This run uses the IHP SG13G2 PDK with a modified .lib file. The gates' delay, capacitance and power values were changed, so the results differ from those of the original IHP SG13G2. The other PDK files (.lef, .gds, wire RC) are unchanged.

**src/rtl/mem_port_arbiter_pkg.sv**
```systemverilog
// Shared types and constants for the IF/MEM memory port arbiter.
package mem_port_arbiter_pkg;

    localparam int unsigned LATENCY_MIN = 1;
    localparam int unsigned LATENCY_MAX = 15;
    localparam int unsigned CNT_W       = 4;

    typedef enum logic [1:0] {
        IDLE  = 2'd0,
        ISSUE = 2'd1,
        WAIT  = 2'd2,
        DONE  = 2'd3
    } state_t;

    typedef enum logic {
        GRANT_IF  = 1'b0,
        GRANT_MEM = 1'b1
    } grant_t;

endpackage

```
**src/rtl/mem_wait_counter.sv**
```systemverilog
// Load/decrement counter timing the memory latency window.
module mem_wait_counter
    import mem_port_arbiter_pkg::*;
(
    input  logic             clock,
    input  logic             reset,
    input  logic             i_load,
    input  logic [CNT_W-1:0] i_load_val,
    input  logic             i_dec,
    output logic             o_last_c
);

    logic [CNT_W-1:0] r_count;

    always_ff @(posedge clock or posedge reset) begin
        if (reset) begin
            r_count <= '0;
        end else if (i_load) begin
            r_count <= i_load_val;
        end else if (i_dec && (r_count != '0)) begin
            r_count <= r_count - CNT_W'(1);
        end
    end

    assign o_last_c = (r_count == CNT_W'(1));

endmodule

```
**src/rtl/mem_port_arbiter.sv**
```systemverilog
// Round-robin arbiter sharing one single-ported memory between fetch and
// memory stages, with fixed-latency sequencing and fetch flush handling.
module mem_port_arbiter
    import mem_port_arbiter_pkg::*;
#(
    parameter int unsigned ADDR_W  = 8,
    parameter int unsigned DATA_W  = 8,
    parameter int unsigned LATENCY = 2
) (
    input  logic              clock,
    input  logic              reset,
    input  logic              flush,
    input  logic              if_req,
    input  logic [ADDR_W-1:0] if_addr,
    output logic              if_ack,
    output logic [DATA_W-1:0] if_rdata,
    output logic              stall_if,
    input  logic              mem_rd,
    input  logic              mem_wr,
    input  logic [ADDR_W-1:0] mem_addr,
    input  logic [DATA_W-1:0] mem_wdata,
    output logic              mem_ack,
    output logic [DATA_W-1:0] mem_rdata,
    output logic              stall_mem,
    output logic              ram_en,
    output logic              ram_we,
    output logic [ADDR_W-1:0] ram_addr,
    output logic [DATA_W-1:0] ram_wdata,
    input  logic [DATA_W-1:0] ram_rdata
);

    localparam logic [CNT_W-1:0] LAT_LD = CNT_W'(LATENCY);

    state_t            r_state;
    state_t            w_state_nxt;
    grant_t            r_grant;
    grant_t            w_grant_nxt;
    grant_t            r_last_grant;
    logic              r_wr;
    logic              r_drop;
    logic              r_if_ack;
    logic              r_mem_ack;
    logic              r_ram_en;
    logic              r_ram_we;
    logic [ADDR_W-1:0] r_ram_addr;
    logic [DATA_W-1:0] r_ram_wdata;
    logic [DATA_W-1:0] r_if_rdata;
    logic [DATA_W-1:0] r_mem_rdata;

    logic w_if_req;
    logic w_mem_req;
    logic w_start;
    logic w_flush_hit;
    logic w_capture;
    logic w_cnt_load;
    logic w_cnt_dec;
    logic w_last_c;

    // A flush in the same cycle as a fetch request blocks that grant.
    assign w_if_req    = if_req & ~flush;
    assign w_mem_req   = mem_rd | mem_wr;
    assign w_start     = (r_state == IDLE) && (w_state_nxt == ISSUE);
    assign w_flush_hit = flush && (r_grant == GRANT_IF) && (r_state != IDLE);
    assign w_capture   = (r_state == WAIT) && w_last_c;
    assign w_cnt_load  = (r_state == ISSUE);
    assign w_cnt_dec   = (r_state == WAIT);

    mem_wait_counter u_wait_cnt (
        .clock      (clock),
        .reset      (reset),
        .i_load     (w_cnt_load),
        .i_load_val (LAT_LD),
        .i_dec      (w_cnt_dec),
        .o_last_c   (w_last_c)
    );

    always_ff @(posedge clock or posedge reset) begin
        if (reset) begin
            r_state <= IDLE;
        end else begin
            r_state <= w_state_nxt;
        end
    end

    always_comb begin
        w_state_nxt = r_state;
        w_grant_nxt = r_grant;
        case (r_state)
            IDLE: begin
                if (w_if_req && w_mem_req) begin
                    w_grant_nxt = (r_last_grant == GRANT_IF) ? GRANT_MEM : GRANT_IF;
                    w_state_nxt = ISSUE;
                end else if (w_if_req) begin
                    w_grant_nxt = GRANT_IF;
                    w_state_nxt = ISSUE;
                end else if (w_mem_req) begin
                    w_grant_nxt = GRANT_MEM;
                    w_state_nxt = ISSUE;
                end
            end
            ISSUE:   w_state_nxt = WAIT;
            WAIT:    if (w_last_c) w_state_nxt = DONE;
            DONE:    w_state_nxt = IDLE;
            default: w_state_nxt = IDLE;
        endcase
    end

    always_ff @(posedge clock or posedge reset) begin
        if (reset) begin
            r_grant      <= GRANT_IF;
            r_last_grant <= GRANT_IF;
            r_wr         <= 1'b0;
            r_drop       <= 1'b0;
            r_if_ack     <= 1'b0;
            r_mem_ack    <= 1'b0;
            r_ram_en     <= 1'b0;
            r_ram_we     <= 1'b0;
            r_ram_addr   <= '0;
            r_ram_wdata  <= '0;
            r_if_rdata   <= '0;
            r_mem_rdata  <= '0;
        end else begin
            r_ram_en  <= w_start;
            r_ram_we  <= w_start && (w_grant_nxt == GRANT_MEM) && mem_wr;
            r_if_ack  <= 1'b0;
            r_mem_ack <= 1'b0;

            if (w_start) begin
                r_grant <= w_grant_nxt;
                if (w_grant_nxt == GRANT_MEM) begin
                    r_wr        <= mem_wr;
                    r_ram_addr  <= mem_addr;
                    r_ram_wdata <= mem_wdata;
                end else begin
                    r_wr        <= 1'b0;
                    r_ram_addr  <= if_addr;
                end
            end

            // Dropped fetches still run full timing but never update if_rdata.
            if (w_capture) begin
                if (r_grant == GRANT_MEM) begin
                    r_mem_ack <= 1'b1;
                    if (!r_wr) r_mem_rdata <= ram_rdata;
                end else if (!r_drop && !flush) begin
                    r_if_ack   <= 1'b1;
                    r_if_rdata <= ram_rdata;
                end
            end

            if (r_state == DONE) begin
                r_last_grant <= r_grant;
                r_drop       <= 1'b0;
            end else if (w_flush_hit) begin
                r_drop <= 1'b1;
            end
        end
    end

    // A flush arriving in DONE still cancels the fetch ack that cycle.
    assign if_ack    = r_if_ack & ~flush;
    assign mem_ack   = r_mem_ack;
    assign if_rdata  = r_if_rdata;
    assign mem_rdata = r_mem_rdata;
    assign ram_en    = r_ram_en;
    assign ram_we    = r_ram_we;
    assign ram_addr  = r_ram_addr;
    assign ram_wdata = r_ram_wdata;
    assign stall_if  = if_req & ~if_ack;
    assign stall_mem = (mem_rd | mem_wr) & ~mem_ack;

endmodule
```
**config.mk**
```make
export PLATFORM = ihp-sg13g2
export DESIGN_NAME = mem_port_arbiter
export DESIGN_NICKNAME = d
export VERILOG_FILES = /design/src/rtl/mem_port_arbiter_pkg.sv /design/src/rtl/mem_wait_counter.sv /design/src/rtl/mem_port_arbiter.sv
export SDC_FILE = /design/constraint.sdc
export NUM_CORES = 1
export LEC_CHECK = 0
export BUFFER_PORTS_ARGS = -buffer_cell sg13g2_buf_2
export CAP_MARGIN = 30
export CORE_ASPECT_RATIO = 1.1
export CORE_UTILIZATION = 45
export DETAILED_ROUTE_END_ITERATION = 6
export LIB_FILES = /design/modified/sg13g2_stdcell_typ_1p20V_25C.lib
export PLACE_DENSITY = 0.81
export SLEW_MARGIN = 40
export SYNTH_ARGS = -nofsm -noshare
export SYNTH_HDL_FRONTEND = slang
export SYNTH_HIERARCHICAL = 1
export SYNTH_SLANG_ARGS = --single-unit
```
**constraint.sdc**
```tcl
create_clock -name clock -period 0.8 [get_ports clock]
set_input_delay 0.12 -clock clock [delete_from_list [all_inputs] [get_ports clock]]
set_output_delay 0.12 -clock clock [all_outputs]
set_load 0.05 [all_outputs]
```
**ihp-sg13g2_excerpts/config.mk**
```make
# Excerpt of ihp-sg13g2/config.mk
# A value set with ?= is a default, which the design's own settings replace.
export DONT_USE_CELLS += \
sg13g2_lgcp_1 \
sg13g2_sighold \
sg13g2_slgcp_1 \
sg13g2_dfrbp_2
export IO_PLACER_V ?= Metal2
export IO_PLACER_H ?= Metal3
export MIN_ROUTING_LAYER    ?= Metal2
export MAX_ROUTING_LAYER    ?= Metal5
```
**ihp-sg13g2_excerpts/tech.lef**
```lef
# Excerpt of ihp-sg13g2/lef/sg13g2_tech.lef
LAYER Metal1
  TYPE ROUTING ;
  DIRECTION HORIZONTAL ;
  PITCH 0.42 ;
  WIDTH 0.16 ;
END Metal1
LAYER Metal2
  TYPE ROUTING ;
  DIRECTION VERTICAL ;
  PITCH 0.48 ;
  WIDTH 0.20 ;
END Metal2
LAYER Metal3
  TYPE ROUTING ;
  DIRECTION HORIZONTAL ;
  PITCH 0.42 ;
  WIDTH 0.20 ;
END Metal3
LAYER Metal4
  TYPE ROUTING ;
  DIRECTION VERTICAL ;
  PITCH 0.48 ;
  WIDTH 0.20 ;
END Metal4
LAYER Metal5
  TYPE ROUTING ;
  DIRECTION HORIZONTAL ;
  PITCH 0.42 ;
  WIDTH 0.20 ;
END Metal5
# Excerpt of ihp-sg13g2/lef/sg13g2_stdcell.lef
SITE CoreSite
  CLASS CORE ;
  SIZE 0.48 BY 3.78 ;
END CoreSite
```
**ihp-sg13g2_excerpts/setRC.tcl**
```tcl
# Excerpt of ihp-sg13g2/setRC.tcl
# Resistance in kohm and capacitance in pF, per um of wire. Final timing uses extracted values instead.
set_layer_rc -layer Metal2 -resistance 2.53519E-03 -capacitance 1.69121E-04
set_layer_rc -layer Metal3 -resistance 1.54329E-03 -capacitance 1.82832E-04
set_layer_rc -layer Metal4 -resistance 6.31424E-04 -capacitance 1.66454E-04
set_layer_rc -layer Metal5 -resistance 6.84051E-04 -capacitance 8.57431E-05
set_wire_rc -signal -resistance 2.07259E-03 -capacitance 1.73072E-04
set_wire_rc -clock -resistance 2.48603E-03 -capacitance 1.44812E-04
```
**ihp-sg13g2_excerpts/modified/cells.lib**
```liberty
/* modified .lib: these are not the original PDK's values */
/* Excerpt of the modified library that the flow read. Cells: for some kinds of gate, the type with
   the most total area after synthesis of the first run. Some cells of the worst setup path after
   synthesis of the first run are included. Delay tables are given for some arcs of that path, cut
   to the rows and columns near its slews and loads. Of an arc's conditions, only those that set its
   delay on the path are kept. Further tables are examples, with their first few index points only.
   Other cells, attributes and tables are omitted. */
/* /design/modified/sg13g2_stdcell_typ_1p20V_25C.lib (modified) */
library (sg13g2_stdcell_typ_1p20V_25C) {
  delay_model : table_lookup;
  capacitive_load_unit (1,pf);
  leakage_power_unit : "1pW";
  time_unit : "1ns";
  voltage_unit : "1V";
  nom_voltage : 1.2;
  power_lut_template (POWER_7x7ds1) {
    variable_1 : input_transition_time;
    variable_2 : total_output_net_capacitance;
  }
  lu_table_template (TIMING_DELAY_7x7ds1) {
    variable_1 : input_net_transition;
    variable_2 : total_output_net_capacitance;
  }
  power_lut_template (passive_POWER_7x1ds1) {
    variable_1 : input_transition_time;
  }
  cell (sg13g2_a21oi_1) {
    area : 9.072;
    cell_leakage_power : 104.174;
    pin (Y) {
      direction : "output";
      function : "!((A1*A2)+B1)";
      timing () {
        related_pin : "A1";
        timing_sense : negative_unate;
        timing_type : combinational;
        cell_rise (TIMING_DELAY_7x7ds1) {
          index_1 ("0.0186, 0.0966, 0.174");
          index_2 ("0.001, 0.0234");
          values ( \
            "0.0286152, 0.109009", \
            "0.0443152, 0.128809", \
            "0.0529093, 0.145456" \
          );
        }
      }
    }
    pin (A1) {
      direction : "input";
      capacitance : 0.00310434;
      rise_capacitance : 0.0030755;
      fall_capacitance : 0.00313318;
    }
    pin (A2) {
      direction : "input";
      capacitance : 0.00314097;
      rise_capacitance : 0.00318869;
      fall_capacitance : 0.00309325;
    }
    pin (B1) {
      direction : "input";
      capacitance : 0.00296464;
      rise_capacitance : 0.00303726;
      fall_capacitance : 0.00289202;
    }
  }
  cell (sg13g2_and3_1) {
    area : 12.7008;
    cell_leakage_power : 134.929;
    pin (X) {
      direction : "output";
      function : "(A*B*C)";
      timing () {
        related_pin : "B";
        timing_sense : positive_unate;
        timing_type : combinational;
        cell_rise (TIMING_DELAY_7x7ds1) {
          index_1 ("0.0186, 0.0966");
          index_2 ("0.001, 0.0234, 0.039");
          values ( \
            "0.082257, 0.144895, 0.181502", \
            "0.107718, 0.170954, 0.207592" \
          );
        }
      }
    }
    pin (A) {
      direction : "input";
      capacitance : 0.00180036;
      rise_capacitance : 0.00179531;
      fall_capacitance : 0.00180541;
    }
    pin (B) {
      direction : "input";
      capacitance : 0.00178523;
      rise_capacitance : 0.00181514;
      fall_capacitance : 0.00175533;
    }
    pin (C) {
      direction : "input";
      capacitance : 0.00179096;
      rise_capacitance : 0.00182939;
      fall_capacitance : 0.00175253;
    }
  }
  cell (sg13g2_buf_2) {
    area : 9.072;
    pin (X) {
      direction : "output";
      function : "A";
      timing () {
        related_pin : "A";
        timing_sense : positive_unate;
        timing_type : combinational;
        cell_rise (TIMING_DELAY_7x7ds1) {
          index_1 ("0.0186, 0.0966, 0.174");
          index_2 ("0.001, 0.0468, 0.078");
          values ( \
            "0.0375658, 0.0845553, 0.113878", \
            "0.0626506, 0.110364, 0.139655", \
            "0.0788811, 0.127587, 0.156923" \
          );
        }
      }
    }
    pin (A) {
      direction : "input";
      capacitance : 0.00227876;
      rise_capacitance : 0.00231681;
      fall_capacitance : 0.0022407;
    }
  }
  cell (sg13g2_buf_8) {
    area : 23.5872;
    cell_leakage_power : 505.664;
    pin (X) {
      direction : "output";
      function : "A";
    }
    pin (A) {
      direction : "input";
      capacitance : 0.00745223;
      rise_capacitance : 0.0075767;
      fall_capacitance : 0.00732777;
    }
  }
  cell (sg13g2_dfrbpq_1) {
    area : 48.9888;
    cell_leakage_power : 285.889;
    pin (Q) {
      direction : "output";
      function : "IQ";
      timing () {
        related_pin : "CLK";
        timing_sense : non_unate;
        timing_type : rising_edge;
        cell_fall (TIMING_DELAY_7x7ds1) {
          index_1 ("0.0186, 0.0966");
          index_2 ("0.001, 0.0234");
          values ( \
            "0.123428, 0.167294", \
            "0.153515, 0.197482" \
          );
        }
      }
    }
    pin (CLK) {
      direction : "input";
      capacitance : 0.00221574;
      rise_capacitance : 0.00237548;
      fall_capacitance : 0.00202938;
      internal_power () {
        rise_power (passive_POWER_7x1ds1) {
          index_1 ("0.0186, 0.0966, 0.174");
          values ( \
            "0.0110468, 0.0106605, 0.0106869" \
          );
        }
      }
    }
    pin (D) {
      direction : "input";
      capacitance : 0.0011357;
      rise_capacitance : 0.00112762;
      fall_capacitance : 0.00114378;
    }
    pin (RESET_B) {
      direction : "input";
      capacitance : 0.00406933;
      rise_capacitance : 0.00407727;
      fall_capacitance : 0.0040627;
    }
    ff (IQ,IQN) {
      clear : "RESET_B'";
      clocked_on : "CLK";
      next_state : "D";
    }
  }
  cell (sg13g2_inv_1) {
    area : 5.4432;
    cell_leakage_power : 52.9227;
    pin (Y) {
      direction : "output";
      function : "!(A)";
      timing () {
        related_pin : "A";
        timing_sense : negative_unate;
        timing_type : combinational;
        cell_rise (TIMING_DELAY_7x7ds1) {
          index_1 ("0.0186, 0.0966, 0.174");
          index_2 ("0.001, 0.0234");
          values ( \
            "0.0141896, 0.0585789", \
            "0.027485, 0.0878915", \
            "0.0341269, 0.111111" \
          );
        }
      }
    }
    pin (A) {
      direction : "input";
      capacitance : 0.0029248;
      rise_capacitance : 0.00297758;
      fall_capacitance : 0.00287202;
    }
  }
  cell (sg13g2_mux2_1) {
    area : 18.144;
    cell_leakage_power : 137.95;
    pin (X) {
      direction : "output";
      function : "(!S*A0)+(S*A1)";
      timing () {
        related_pin : "S";
        timing_sense : negative_unate;
        timing_type : combinational;
        when : "(A0 * !A1)";
        cell_fall (TIMING_DELAY_7x7ds1) {
          index_1 ("0.0186, 0.0966");
          index_2 ("0.001, 0.0234, 0.039");
          values ( \
            "0.142765, 0.210825, 0.248035", \
            "0.177152, 0.245137, 0.282473" \
          );
        }
      }
      internal_power () {
        related_pin : "S";
        rise_power (POWER_7x7ds1) {
          index_1 ("0.0186, 0.0966, 0.174");
          index_2 ("0.001, 0.0234, 0.039");
          values ( \
            "0.00771525, 0.00803876, 0.00806214", \
            "0.00763762, 0.00794472, 0.00799436", \
            "0.0076111, 0.00785802, 0.00791038" \
          );
        }
      }
    }
    pin (A0) {
      direction : "input";
      capacitance : 0.00250249;
      rise_capacitance : 0.00254071;
      fall_capacitance : 0.00246427;
    }
    pin (A1) {
      direction : "input";
      capacitance : 0.00259615;
      rise_capacitance : 0.00263421;
      fall_capacitance : 0.00255809;
    }
    pin (S) {
      direction : "input";
      capacitance : 0.00454528;
      rise_capacitance : 0.00458693;
      fall_capacitance : 0.00450363;
    }
  }
  cell (sg13g2_nand2_1) {
    area : 7.2576;
    cell_leakage_power : 92.62;
    pin (Y) {
      direction : "output";
      function : "!(A*B)";
      timing () {
        related_pin : "A";
        timing_sense : negative_unate;
        timing_type : combinational;
        cell_rise (TIMING_DELAY_7x7ds1) {
          index_1 ("0.0186, 0.0966");
          index_2 ("0.001, 0.0234");
          values ( \
            "0.0124949, 0.0477732", \
            "0.0240381, 0.0712321" \
          );
        }
      }
    }
    pin (A) {
      direction : "input";
      capacitance : 0.00222217;
      rise_capacitance : 0.00225428;
      fall_capacitance : 0.00219005;
    }
    pin (B) {
      direction : "input";
      capacitance : 0.00229315;
      rise_capacitance : 0.00238394;
      fall_capacitance : 0.00220235;
    }
  }
  cell (sg13g2_nor2b_1) {
    area : 9.072;
    cell_leakage_power : 105.509;
    pin (Y) {
      direction : "output";
      function : "!(A+!B_N)";
      timing () {
        related_pin : "B_N";
        timing_sense : positive_unate;
        timing_type : combinational;
        cell_rise (TIMING_DELAY_7x7ds1) {
          index_1 ("0.0186, 0.0966, 0.174");
          index_2 ("0.001, 0.0234, 0.039");
          values ( \
            "0.0496045, 0.140207, 0.202166", \
            "0.072746, 0.16352, 0.225669", \
            "0.0876224, 0.178521, 0.240647" \
          );
        }
      }
      internal_power () {
        related_pin : "B_N";
        rise_power (POWER_7x7ds1) {
          index_1 ("0.0186, 0.0966");
          index_2 ("0.001, 0.0234");
          values ( \
            "0.00519535, 0.00539451", \
            "0.00507672, 0.00533164" \
          );
        }
      }
    }
    pin (A) {
      direction : "input";
      capacitance : 0.00248496;
      rise_capacitance : 0.00254777;
      fall_capacitance : 0.00242214;
    }
    pin (B_N) {
      direction : "input";
      capacitance : 0.00192604;
      rise_capacitance : 0.00195171;
      fall_capacitance : 0.00190038;
    }
  }
  cell (sg13g2_o21ai_1) {
    area : 9.072;
    cell_leakage_power : 74.7176;
    pin (Y) {
      direction : "output";
      function : "!((A1+A2)*B1)";
      timing () {
        related_pin : "A1";
        timing_sense : negative_unate;
        timing_type : combinational;
        cell_rise (TIMING_DELAY_7x7ds1) {
          index_1 ("0.0186, 0.0966, 0.174");
          index_2 ("0.001, 0.0234");
          values ( \
            "0.0507995, 0.169957", \
            "0.0724647, 0.194584", \
            "0.0865518, 0.215661" \
          );
        }
      }
    }
    pin (A1) {
      direction : "input";
      capacitance : 0.00306811;
      rise_capacitance : 0.0031524;
      fall_capacitance : 0.00298382;
    }
    pin (A2) {
      direction : "input";
      capacitance : 0.00303995;
      rise_capacitance : 0.00321006;
      fall_capacitance : 0.00286983;
    }
    pin (B1) {
      direction : "input";
      capacitance : 0.00292076;
      rise_capacitance : 0.00300265;
      fall_capacitance : 0.00283887;
    }
  }
  cell (sg13g2_or3_1) {
    area : 12.7008;
    pin (X) {
      direction : "output";
      function : "(A+B+C)";
      timing () {
        related_pin : "A";
        timing_sense : positive_unate;
        timing_type : combinational;
        cell_fall (TIMING_DELAY_7x7ds1) {
          index_1 ("0.0186, 0.0966");
          index_2 ("0.001, 0.0234");
          values ( \
            "0.120998, 0.189197", \
            "0.145575, 0.213916" \
          );
        }
      }
    }
    pin (A) {
      direction : "input";
      capacitance : 0.00228292;
      rise_capacitance : 0.00229223;
      fall_capacitance : 0.00227362;
    }
    pin (B) {
      direction : "input";
      capacitance : 0.00222431;
      rise_capacitance : 0.00225665;
      fall_capacitance : 0.00219197;
    }
    pin (C) {
      direction : "input";
      capacitance : 0.00211471;
      rise_capacitance : 0.00219946;
      fall_capacitance : 0.00202997;
    }
  }
  cell (sg13g2_or4_1) {
    area : 14.5152;
    cell_leakage_power : 71.9832;
    pin (X) {
      direction : "output";
      function : "(A+B+C+D)";
    }
    pin (A) {
      direction : "input";
      capacitance : 0.00227731;
      rise_capacitance : 0.0022889;
      fall_capacitance : 0.00226572;
    }
    pin (B) {
      direction : "input";
      capacitance : 0.00219749;
      rise_capacitance : 0.00222838;
      fall_capacitance : 0.00216661;
    }
    pin (C) {
      direction : "input";
      capacitance : 0.00216866;
      rise_capacitance : 0.00221353;
      fall_capacitance : 0.00212381;
    }
    pin (D) {
      direction : "input";
      capacitance : 0.00209642;
      rise_capacitance : 0.00218818;
      fall_capacitance : 0.00200465;
    }
  }
  cell (sg13g2_tiehi) {
    area : 7.2576;
    cell_leakage_power : 58.6468;
    pin (L_HI) {
      direction : "output";
      function : "1";
    }
  }
}
```
Results with the modified .lib:
Yosys cells after proc, flatten, opt, wreduce, memory -nomap -nowiden
Index checks and enable logic that the tools add are counted.
{"block": "totals", "output_inout_bits": 38, "romBits": 0, "elab_cells": 70, "reg_bits": 46, "in_bits": 38, "n_memories": 0, "ram_bits": 0, "latch_bits": 0}
{"block": "classes", "n_reduce_logical": 19, "mul": 0, "n_mux": 21, "n_addsub": 1, "bitwise_logic": 10, "magnitude_cmp": 0, "div_mod_pow": 0, "n_shift": 0, "n_eq_ne": 5}
{"operator": "$mux W1", "count": 13}
{"operator": "$logic_and A1 B1 Y1", "count": 9}
{"operator": "$mux W2", "count": 4}
{"operator": "$mux W4", "count": 2}
{"operator": "$mux W8", "count": 1}
{"operator": "$pmux W2 S4", "count": 1}
{"operator": "$reduce_and A3 Y1", "count": 2}
{"operator": "$reduce_bool A2 Y1", "count": 3}
{"operator": "$not A1 Y1", "count": 5}
{"operator": "$and A1 B1 Y1", "count": 4}
{"operator": "$eq A2 B1 Y1 const B", "count": 2}
{"operator": "$eq A2 B2 Y1 const B", "count": 2}
{"operator": "$eq A4 B1 Y1 const B", "count": 1}
{"operator": "$reduce_bool A4 Y1", "count": 1}
{"operator": "$sub A4 B1 Y4 const B", "count": 1}
{"operator": "$logic_not A1 Y1", "count": 2}
{"operator": "$logic_not A2 Y1", "count": 1}
{"operator": "$reduce_and A2 Y1", "count": 1}
{"operator": "$or A1 B1 Y1", "count": 1}

Longest topological paths before layout
Gate-level depths: netlist of the first run.
{"block": "depth", "ltp_word": 9, "depth_mapped": 7}

Cells and area by module
Netlist of the first run, hierarchy kept.
{"mod": "mem_port_arbiter", "area_each_um2": 3180.6, "n_inst": 1, "cells_per_inst": 120, "seq_area_each_um2": 2057.5}
{"mod": "mem_wait_counter", "area_each_um2": 439.0, "n_inst": 1, "cells_per_inst": 29, "seq_area_each_um2": 196.0}

Worst setup path before layout of the first run
OpenSTA, ideal clock, no wires.
{"block": "synth_timing", "path_type": "register to register", "from": "register u_wait_cnt.r_count[2]", "to": "register r_mem_rdata[0], in the netlist mem_rdata[0]", "setup_slack_ns": -0.006, "t_arrival_ns": 0.707, "setup_time_ns": 0.098, "stages_incl_launch_ff": 7, "path_buffers": 1, "period_less_slack_ns": 0.806, "required_ns": 0.702, "path_cell_list": "dfrbpq_1 -> or3_1 -> nor2_1 -> and3_1 -> nor2b_1 -> buf_2 -> mux2_1"}
{"block": "synth_via", "elab_chain_len": 3}
{"item": "from (decl)", "line": "mem_wait_counter.sv:13", "rtl": "logic [CNT_W-1:0] r_count;"}
{"item": "from (signal assigned)", "line": "mem_wait_counter.sv:19", "rtl": "r_count <= i_load_val;"}
{"item": "from (signal assigned)", "line": "mem_wait_counter.sv:21", "rtl": "r_count <= r_count - CNT_W'(1);"}
{"item": "$eq A4 B1 Y1", "line": "mem_wait_counter.sv:25", "rtl": "assign o_last_c = (r_count == CNT_W'(1));"}
{"item": "via w_last_c", "line": "mem_port_arbiter.sv:57", "rtl": "logic w_last_c;"}
{"item": "$logic_and A1 B1 Y1", "line": "mem_port_arbiter.sv:64", "rtl": "assign w_capture = (r_state == WAIT) && w_last_c;"}
{"item": "$reduce_and A3 Y1 (no line)"}
{"item": "to (signal assigned)", "line": "mem_port_arbiter.sv:144", "rtl": "if (!r_wr) r_mem_rdata <= ram_rdata;"}
{"item": "to (decl)", "line": "mem_port_arbiter.sv:48", "rtl": "logic [DATA_W-1:0] r_mem_rdata;"}
The timed path passes the listed nets, and every way through them passes these cells.
A chain may end at the register's enable or synchronous reset.

Worst setup path after layout of the first run
{"block": "layout_timing", "from": "register u_wait_cnt.r_count[2]", "to": "register r_mem_rdata[6], in the netlist mem_rdata[6]"}
The elaborated chain is that of the path after synthesis.

Cells and area after synthesis of the first run, for the excerpt's cell types
{"cell_type": "dfrbpq_1", "count": 46, "total_area_um2": 2253.5}
{"cell_type": "mux2_1", "count": 33, "total_area_um2": 598.8}
{"cell_type": "nor2b_1", "count": 11, "total_area_um2": 99.8}
{"cell_type": "buf_8", "count": 3, "total_area_um2": 70.8}
{"cell_type": "o21ai_1", "count": 5, "total_area_um2": 45.4}
{"cell_type": "nand2_1", "count": 6, "total_area_um2": 43.5}
{"cell_type": "and3_1", "count": 3, "total_area_um2": 38.1}
{"cell_type": "a21oi_1", "count": 4, "total_area_um2": 36.3}
{"cell_type": "or4_1", "count": 2, "total_area_um2": 29.0}
{"cell_type": "inv_1", "count": 5, "total_area_um2": 27.2}
{"cell_type": "buf_2", "count": 2, "total_area_um2": 18.1}
{"cell_type": "or3_1", "count": 1, "total_area_um2": 12.7}
{"cell_type": "tiehi", "count": 1, "total_area_um2": 7.3}
{"cell_type": "other types (12)", "count": 27, "total_area_um2": 339.3}
{"cell_type": "all cells", "count": 149, "total_area_um2": 3619.7}

Slew, load and delay along the worst setup path after synthesis of the first run
OpenSTA, ideal clock, no wires.
{"block": "synth_path_start", "path_type": "register to register", "launch_clock_arrival_ns": 0.0000}
{"cell_type": "dfrbpq_1", "arc": "CLK -> Q", "edges": "rise -> fall", "in_slew_ns": 0.0000, "output_load_pF": 0.0085, "arc_delay_ns": 0.1309, "t_out_ns": 0.1309}
{"cell_type": "or3_1", "arc": "A -> X", "edges": "fall -> fall", "in_slew_ns": 0.0287, "output_load_pF": 0.0077, "arc_delay_ns": 0.1447, "t_out_ns": 0.2755}
{"cell_type": "nor2_1", "arc": "B -> Y", "edges": "fall -> rise", "in_slew_ns": 0.0441, "output_load_pF": 0.0041, "arc_delay_ns": 0.0425, "t_out_ns": 0.3181}
{"cell_type": "and3_1", "arc": "B -> X", "edges": "rise -> rise", "in_slew_ns": 0.0392, "output_load_pF": 0.0031, "arc_delay_ns": 0.0948, "t_out_ns": 0.4129}
{"cell_type": "nor2b_1", "arc": "B_N -> Y", "edges": "rise -> rise", "in_slew_ns": 0.0275, "output_load_pF": 0.0023, "arc_delay_ns": 0.0576, "t_out_ns": 0.4704}
{"cell_type": "buf_2", "arc": "A -> X", "edges": "rise -> rise", "in_slew_ns": 0.0268, "output_load_pF": 0.0367, "arc_delay_ns": 0.0769, "t_out_ns": 0.5473}
{"cell_type": "mux2_1", "arc": "S -> X", "edges": "rise -> fall", "in_slew_ns": 0.0566, "output_load_pF": 0.0011, "arc_delay_ns": 0.1600, "t_out_ns": 0.7073}
{"block": "synth_path_end", "t_arrival_ns": 0.7073, "required_ns": 0.7017, "setup_slack_ns": -0.0056}

Results with the modified .lib:
==> results.md, run 1 <==
* Status: complete, but fails checks
* Failing checks: negative setup slack
* Initial antenna violation count at 0
* First-pass GRT wire length at approximately 10000 um
* Worst path max stage delay at 0.15 ns
* Dpl cells at ~250
* DRT iter0 DRCs at approximately 80
* FF+latch count, synth at 46
* Time the worst path needs with I/O delays and setup at around 0.82 ns
* Final RePlAce weighted congestion at slightly below 0.5
* Longest Clk Path Bufs at 2
* CP required at between 0.8 and 0.9 ns
* Vias in the first global route at around 1.5k
* XOR/XNOR Fraction of Synth Area at 0
* Total leakage power at 202 nW
* YS warnings at 4
* Library cells used by synthesis at 25
* Site Rows at 24
* Hold_buf cts at 0
* Layout area overhead at 30.6%
* Setup Viol. Count Final at 8
* DIE HEIGHT at around 130 um
* Pwr Density at around 2000 nW/um^2
* Clk slew on worst S/H paths at ~0.03 ns
* Largest fanout on the critical path at 4
* Vias per cell at approximately 5.4
* Via count at 1434
* Hold Violations, Final at 0
* Final Cycle Share at 1.02
* Dpl hpwl at about 5700 um
* Sink Count at 46
* Core Area at 7710 sq um
* Fill count at between 300 and 400
* Max Slew Vio Count at 0
* Port bufs at 75
* Slew margin rel. at 0.941
* Worst VDD drop at 14.1 mV
* Syn Area/Cell at roughly 24 sq um
* GRT overflow at 0
* Worst path top cell family by delay: simple AND/OR/NAND/NOR gates
* Die ar. at around 16000 sq um
* Worst min path class: in -> reg
* Unrepaired setup endpoints after global routing: true
* GRT Util Overall at 0.0624
* Hold WS at between 0.1 and 0.15 ns
* CTS tree: built
* Routed wire length at slightly below 7000 um
* Sequential-to-total area share from yosys stat at 0.623
* Max-fanout violation count at 0
* Synth Cell Area at approximately 3600 sq um
* Arrival time at the worst endpoint at 0.86 ns
* CTS H-tree lvls at 3
* Layout Skew at between 0.003 and 0.004 ns
* Final ANT Viol Nets at 0
* Worst R2R Setup Slack at -0.02 ns
* I/O Pins at 76
* Compound-gate portion of the synthesized area at 0.0291
* Worst-Margin Slew at approximately 0.15 ns
* Worst Slack Setup Final at -0.0162 ns
* Non-Filler Instances at 267
* Pre-antenna DRT Iters at 4
* DR DRC count at 0
* Diodes inserted at 0
* Share of layout cells above drive strength 1 at 0.412
* Initial Util at 0.470
* Largest family of logic cells by synthesized area: multiplexers
* CP Cell Sequence: or3_1 > nor2_2 > and3_1 > nor2b_2 > buf_8 > mux2_1
* FF/Latch Area at 2260 sq um
* Die width at 121 um
* CP Capture Type: flop
* TritonCTS buffer count at 9
* Post-synth top flop: dfrbpq_1
* CP max-delay cell: mux2_1
* Tap Cells at 0
* Clock latency on the worst-skew pair at about 0.14 ns
* Total power at 9.36 mW
* Max Cap Viol at 0
* Simple-gate share of the synthesized area at 0.101
* Wire length per cell at around 26 um
* Mux cell area share after synthesis at 0.210
* CP Class: reg -> reg
* Nets@finish at roughly 300
* Clk root buf: buf_4
* Mapped Cells at around 150
* WP buf/inv at 1
* Multi-input gate area at roughly 1200 sq um
* Fmax at about 1200 MHz
* Worst setup SP type: flop
* Largest net degree at the start of global routing at 9
[cell usage in the layout, fill, tap and decap left out, drive strengths merged]
| cell type | n |
|---|---|
| mux2 | 41 |
| buf | 122 |
| nor2b | 11 |
| nor2 | 4 |
| nand2 | 6 |
| tielo | 3 |
| a21oi | 4 |
| or4 | 2 |
| inv | 5 |
| dfrbpq | 46 |
| nand3 | 1 |
| o21ai | 5 |
| and3 | 3 |
| a22oi | 1 |
| tiehi | 1 |
| or2 | 3 |
| nand3b | 2 |
| a21o | 1 |
| or3 | 1 |
| nor3 | 1 |
| nand2b | 4 |
[kinds of logic after synthesis]
logic type             count (synthesis)
AO/OA/AOI/OAI                         11
buffers and inverters                 11
flip-flops                            46
multiplexers                          41
other                                  2
AND/OR/NAND/NOR                       38
[layer usage]
layer	track usage	up-vias	wire length [um]
Metal1	-	782	-
Metal2	0.163	633	3950
Metal3	0.0948	19	2840
Metal5	0	-	0
Metal4	0	0	58
[stage by stage]
| step | setup TNS [ns] | instance area (sq um) | utilization | setup WS [ns] |
|---|---|---|---|---|
| finish | -0.0854 | 4730 | 0.613 | -0.0162 |
| global route | -0.753 | 4730 | 0.613 | -0.0534 |
| CTS | -0.0590 | 4670 | 0.606 | -0.0129 |
| detailed placement | -0.289 | 4460 | 0.579 | -0.0372 |
| global placement | -0.106 | 4460 | 0.579 | -0.0275 |
| floorplan | 0 | 3640 | - | 0.00419 |
[state kept, by name, indices dropped and copies added (netlist names)]
register and count:
r_wr 1, ram_we 1, ram_wdata 8, if_rdata 8, r_last_grant 1, ram_en 1
mem_ack 1, u_wait_cnt/r_count 4, ram_addr 8, r_if_ack 1, r_grant 1, mem_rdata 8
r_state 2, r_drop 1
[final timing paths]
path                       cells after the start                               from                           endpoint
max reg2reg                                    6  u_wait_cnt/r_count[2]$_DFFE_PP0P_           mem_rdata[6]$_DFFE_PP0P_
min in group asynchronous                      2                              reset  u_wait_cnt/r_count[3]$_DFFE_PP0P_
min                                            2                             mem_wr                   ram_we$_DFF_PP0_
max                                            6  u_wait_cnt/r_count[2]$_DFFE_PP0P_           mem_rdata[6]$_DFFE_PP0P_
min reg2reg                                    2                 r_drop$_DFFE_PP0P_                 r_drop$_DFFE_PP0P_
max in group asynchronous                      4                              reset           mem_rdata[3]$_DFFE_PP0P_
[Yosys cell counts, drive strengths merged, types with 2 or more instances]
master	n	area, sq um
or4	2	29.0
o21ai	5	45.4
nor2b	11	99.8
nand3b	2	25.4
a21oi	4	36.3
inv	5	27.2
nand2b	4	41.7
mux2	41	758
or2	3	27.2
nand2	6	43.5
nor2	4	29.0
buf	6	96.2
dfrbpq	46	2250
and3	3	38.1
[worst reg2reg max path: stages, from the launching register on]
cell	delay, ns
dfrbpq_1	0.14
or3_1	0.14
nor2_2	0.04
and3_1	0.10
nor2b_2	0.09
buf_8	0.06
mux2_1	0.15
[final cells by class]
| class | instances | area share |
|---|---|---|
| tie | 4 | 0.00614 |
| multi-input combinational | 90 | 0.263 |
| inverter | 5 | 0.00576 |
| timing repair buffer | 111 | 0.217 |
| clock buffer | 11 | 0.0315 |
| sequential | 46 | 0.477 |
[repair_timing]
action,4_1_cts,5_1_grt
resized for setup,5,6
setup buffers,1,4
setup endpoints to repair,18,24
gates cloned,0,0
pin swaps,1,0
[where the power goes]
group          switching (mW)  internal (mW)  total, mW
combinational            2.21           1.46       3.67
sequential              0.315           4.59       4.90
clock                   0.412          0.378      0.790
total                    2.94           6.42       9.36
No activity file was read; power rests on OpenSTA's default activity.
==> run 2: changes to the inputs <==
--- a/config.mk
+++ b/config.mk
@@ -8,10 +8,10 @@
 export BUFFER_PORTS_ARGS = -buffer_cell sg13g2_buf_2
 export CAP_MARGIN = 30
 export CORE_ASPECT_RATIO = 1.1
-export CORE_UTILIZATION = 45
+export CORE_UTILIZATION = 44
 export DETAILED_ROUTE_END_ITERATION = 6
 export LIB_FILES = /design/modified/sg13g2_stdcell_typ_1p20V_25C.lib
-export PLACE_DENSITY = 0.81
+export PLACE_DENSITY = 0.79
 export SLEW_MARGIN = 40
 export SYNTH_ARGS = -nofsm -noshare
 export SYNTH_HDL_FRONTEND = slang
Results with the modified .lib:
==> results.md, run 2 (synthesis results as in run 1) <==
* CP max-delay cell: or3_1 (was mux2_1)
* Max Cap Viol at 0 (unchanged)
* Hold Violations, Final at 0 (unchanged)
* Non-Filler Instances at 265 (was 267)
* Setup Viol. Count Final at 16 (was 8)
* Unrepaired setup endpoints after global routing: true (unchanged)
* Share of layout cells above drive strength 1 at 0.404 (was 0.412)
* Total leakage power at 204 nW (was 202 nW)
* DIE HEIGHT at 130 um (was 129 um)
* Worst path top cell family by delay: simple AND/OR/NAND/NOR gates (unchanged)
* Setup TNS at -0.362 ns (was -0.0854 ns)
* CTS H-tree lvls at 3 (unchanged)
* CP Cell Sequence: or3_1 > nor2_2 > and3_1 > nor2b_2 > buf_8 > mux2_1 (unchanged)
* Metal3 usage at 0.0939 (was 0.0948)
* Slew margin rel. at 0.941 (about the same)
* Arrival time at the worst endpoint at 0.87 ns (was 0.86 ns)
* GRT overflow at 0 (unchanged)
* Clock latency on the worst-skew pair at 0.14 ns (about the same)
* Final RePlAce weighted congestion at 0.504 (was 0.493)
* Dpl hpwl at 5690 um (was 5670 um)
* Max-fanout violation count at 0 (unchanged)
* Worst-Margin Slew at 0.148 ns (was 0.147 ns)
* FF/Latch Area at 2250 sq um (was 2260 sq um)
* Die ar. at 15800 sq um (was 15600 sq um)
* Largest net degree at the start of global routing at 9 (unchanged)
* Worst VDD drop at 12.5 mV (was 14.1 mV)
* Status: complete, but fails checks (unchanged)
* Core Area at 7790 sq um (was 7710 sq um)
* CP Capture Type: flop (unchanged)
* GR Layer Usage Metal2 at 0.159 (was 0.163)
* Dpl cells at 253 (was 251)
* Sink Count at 46 (unchanged)
* Clk slew on worst S/H paths at 0.03 ns (about the same)
* WP buf/inv at 1 (unchanged)
* DR DRC count at 0 (unchanged)
* Largest fanout on the critical path at 4 (unchanged)
* First-pass GRT wire length at 10800 um (was 10200 um)
* Initial Util at 0.464 (was 0.470)
* Worst min path class: in -> reg (unchanged)
* Port bufs at 75 (unchanged)
* Metal4 usage at 0.00113 (was 0)
* Diodes inserted at 0 (unchanged)
* Max Slew Vio Count at 0 (unchanged)
* Pre-antenna DRT Iters at 4 (unchanged)
* Multi-input gate area at 1240 sq um (about the same)
* Pwr Density at 1980 nW/um^2 (about the same)
* CP required at 0.84 ns (about the same)
* Worst setup SP type: flop (unchanged)
* Vias in the first global route at 1594 (was 1515)
* CP Class: reg -> reg (unchanged)
* Net Sw Frac at 0.315 (was 0.314)
* Wire length per cell at 26.5 um (was 25.7 um)
* Worst Slack Setup Final at -0.0310 ns (was -0.0162 ns)
* Fmax at 1200 MHz (was 1230 MHz)
* Routed wire length at 7020 um (was 6850 um)
* Internal power at 6.36 mW (was 6.42 mW)
* DRT iter0 DRCs at 89 (was 82)
* Worst path max stage delay at 0.15 ns (about the same)
* I/O Pins at 76 (unchanged)
* Layout area overhead at 29.8% (was 30.6%)
* Pre-CTS setup slack at -0.0499 ns (was -0.0372 ns)
* Site Rows at 24 (unchanged)
* GRT Util Overall at 0.0620 (was 0.0624)
* CTS tree: built (unchanged)
* Failing checks: negative setup slack (unchanged)
* Fill count at 398 (was 374)
* Final ANT Viol Nets at 0 (unchanged)
* TritonCTS buffer count at 9 (unchanged)
* Vias per cell at 5.41 (was 5.37)
* Die width at 121 um (about the same)
* Clk root buf: buf_4 (unchanged)
* Grt peak-use layer: Metal2 (unchanged)
* Via count at 1433 (was 1434)
* Switching pwr at 2.92 mW (was 2.94 mW)
* Tap Cells at 0 (unchanged)
* Most common cell after layout, fill and taps aside: buf_2 (unchanged)
* Time the worst path needs with I/O delays and setup at 0.831 ns (was 0.816 ns)
* Clock network fraction of total power at 0.085 (was 0.084)
* Most frequent cells in the layout: buf_2 (83), dfrbpq_1 (46), mux2_1 (33) (was buf_2 (82), dfrbpq_1 (45), mux2_1 (33))
* Final Cycle Share at 1.04 (was 1.02)
* Sequential power share at 0.528 (was 0.524)
* Nets@finish at 303 (was 305)
* Initial antenna violation count at 0 (unchanged)
* Layout Skew at 0.00293 ns (was 0.00374 ns)
* Hold_buf cts at 0 (unchanged)
* Combinational power share at 0.387 (was 0.392)
* Longest Clk Path Bufs at 2 (unchanged)
==> run 2: power groups by stage <==
stage	clock network [mW]	registers (mW)	logic, mW
3_3_place_gp	0	4.91	3.50
5_1_grt	0.895	4.99	3.83
4_1_cts	0.807	4.91	3.58
2_1_floorplan	0	6.21	1.31
3_5_place_dp	0	4.93	3.54
6_report	0.792	4.90	3.60
==> run 2: worst register-to-register path, stage delays in order (launching register included) <==
cell	delay [ns]
dfrbpq_1	0.14
or3_1	0.15
nor2_2	0.04
and3_1	0.11
nor2b_2	0.09
buf_8	0.06
mux2_1	0.15
==> run 2: final cells by class <==
cell class | instances | share of cell area
Clock buffer | 11 | 0.0317
Inverter | 5 | 0.00579
Sequential cell | 46 | 0.480
Tie cell | 4 | 0.00618
Timing Repair Buffer | 109 | 0.214
Multi-Input combinational cell | 90 | 0.263
==> run 2: layer usage <==
metal / vias to the layer above / wire length, um / part of all wire
Metal5: - / 0 / 0
Metal4: 0 / 107 / 0.015
Metal3: 18 / 2900 / 0.41
Metal2: 635 / 4010 / 0.57
Metal1: 780 / - / -
==> run 2: per-stage QoR <==
step / instance area [sq um] / util / power (mW) / hold WS [ns]
3_5_place_dp: 4480 / 0.574 / 8.47 / 0.197
2_1_floorplan: 3640 / - / 7.52 / 0.189
3_3_place_gp: 4480 / 0.574 / 8.41 / 0.199
6_report: 4700 / 0.603 / 9.29 / 0.149
5_1_grt: 4700 / 0.603 / 9.72 / 0.136
4_1_cts: 4680 / 0.601 / 9.30 / 0.143
==> run 2: final timing paths <==
| path | end | start | cells after the start | slack, ns |
|---|---|---|---|---|
| worst min-delay path | mem_rdata[6]$_DFFE_PP0P_ | ram_rdata[6] | 2 | 0.15 |
| min in group asynchronous | u_wait_cnt/r_count[0]$_DFFE_PP0P_ | reset | 2 | 0.18 |
| worst max-delay path | mem_rdata[3]$_DFFE_PP0P_ | u_wait_cnt/r_count[1]$_DFFE_PP0P_ | 6 | -0.03 |
| worst min register to register | r_drop$_DFFE_PP0P_ | r_drop$_DFFE_PP0P_ | 2 | 0.21 |
| worst max register to register | mem_rdata[3]$_DFFE_PP0P_ | u_wait_cnt/r_count[1]$_DFFE_PP0P_ | 6 | -0.03 |
| max in group asynchronous | mem_rdata[1]$_DFFE_PP0P_ | reset | 4 | 0.38 |
==> run 2: repair_timing <==
item                                   4_1_cts  5_1_grt
setup buffers                                1        0
pin swaps                                    0        1
resized for setup                            6        1
setup endpoints to repair                   16       24
endpoints found under the hold margin        0        0
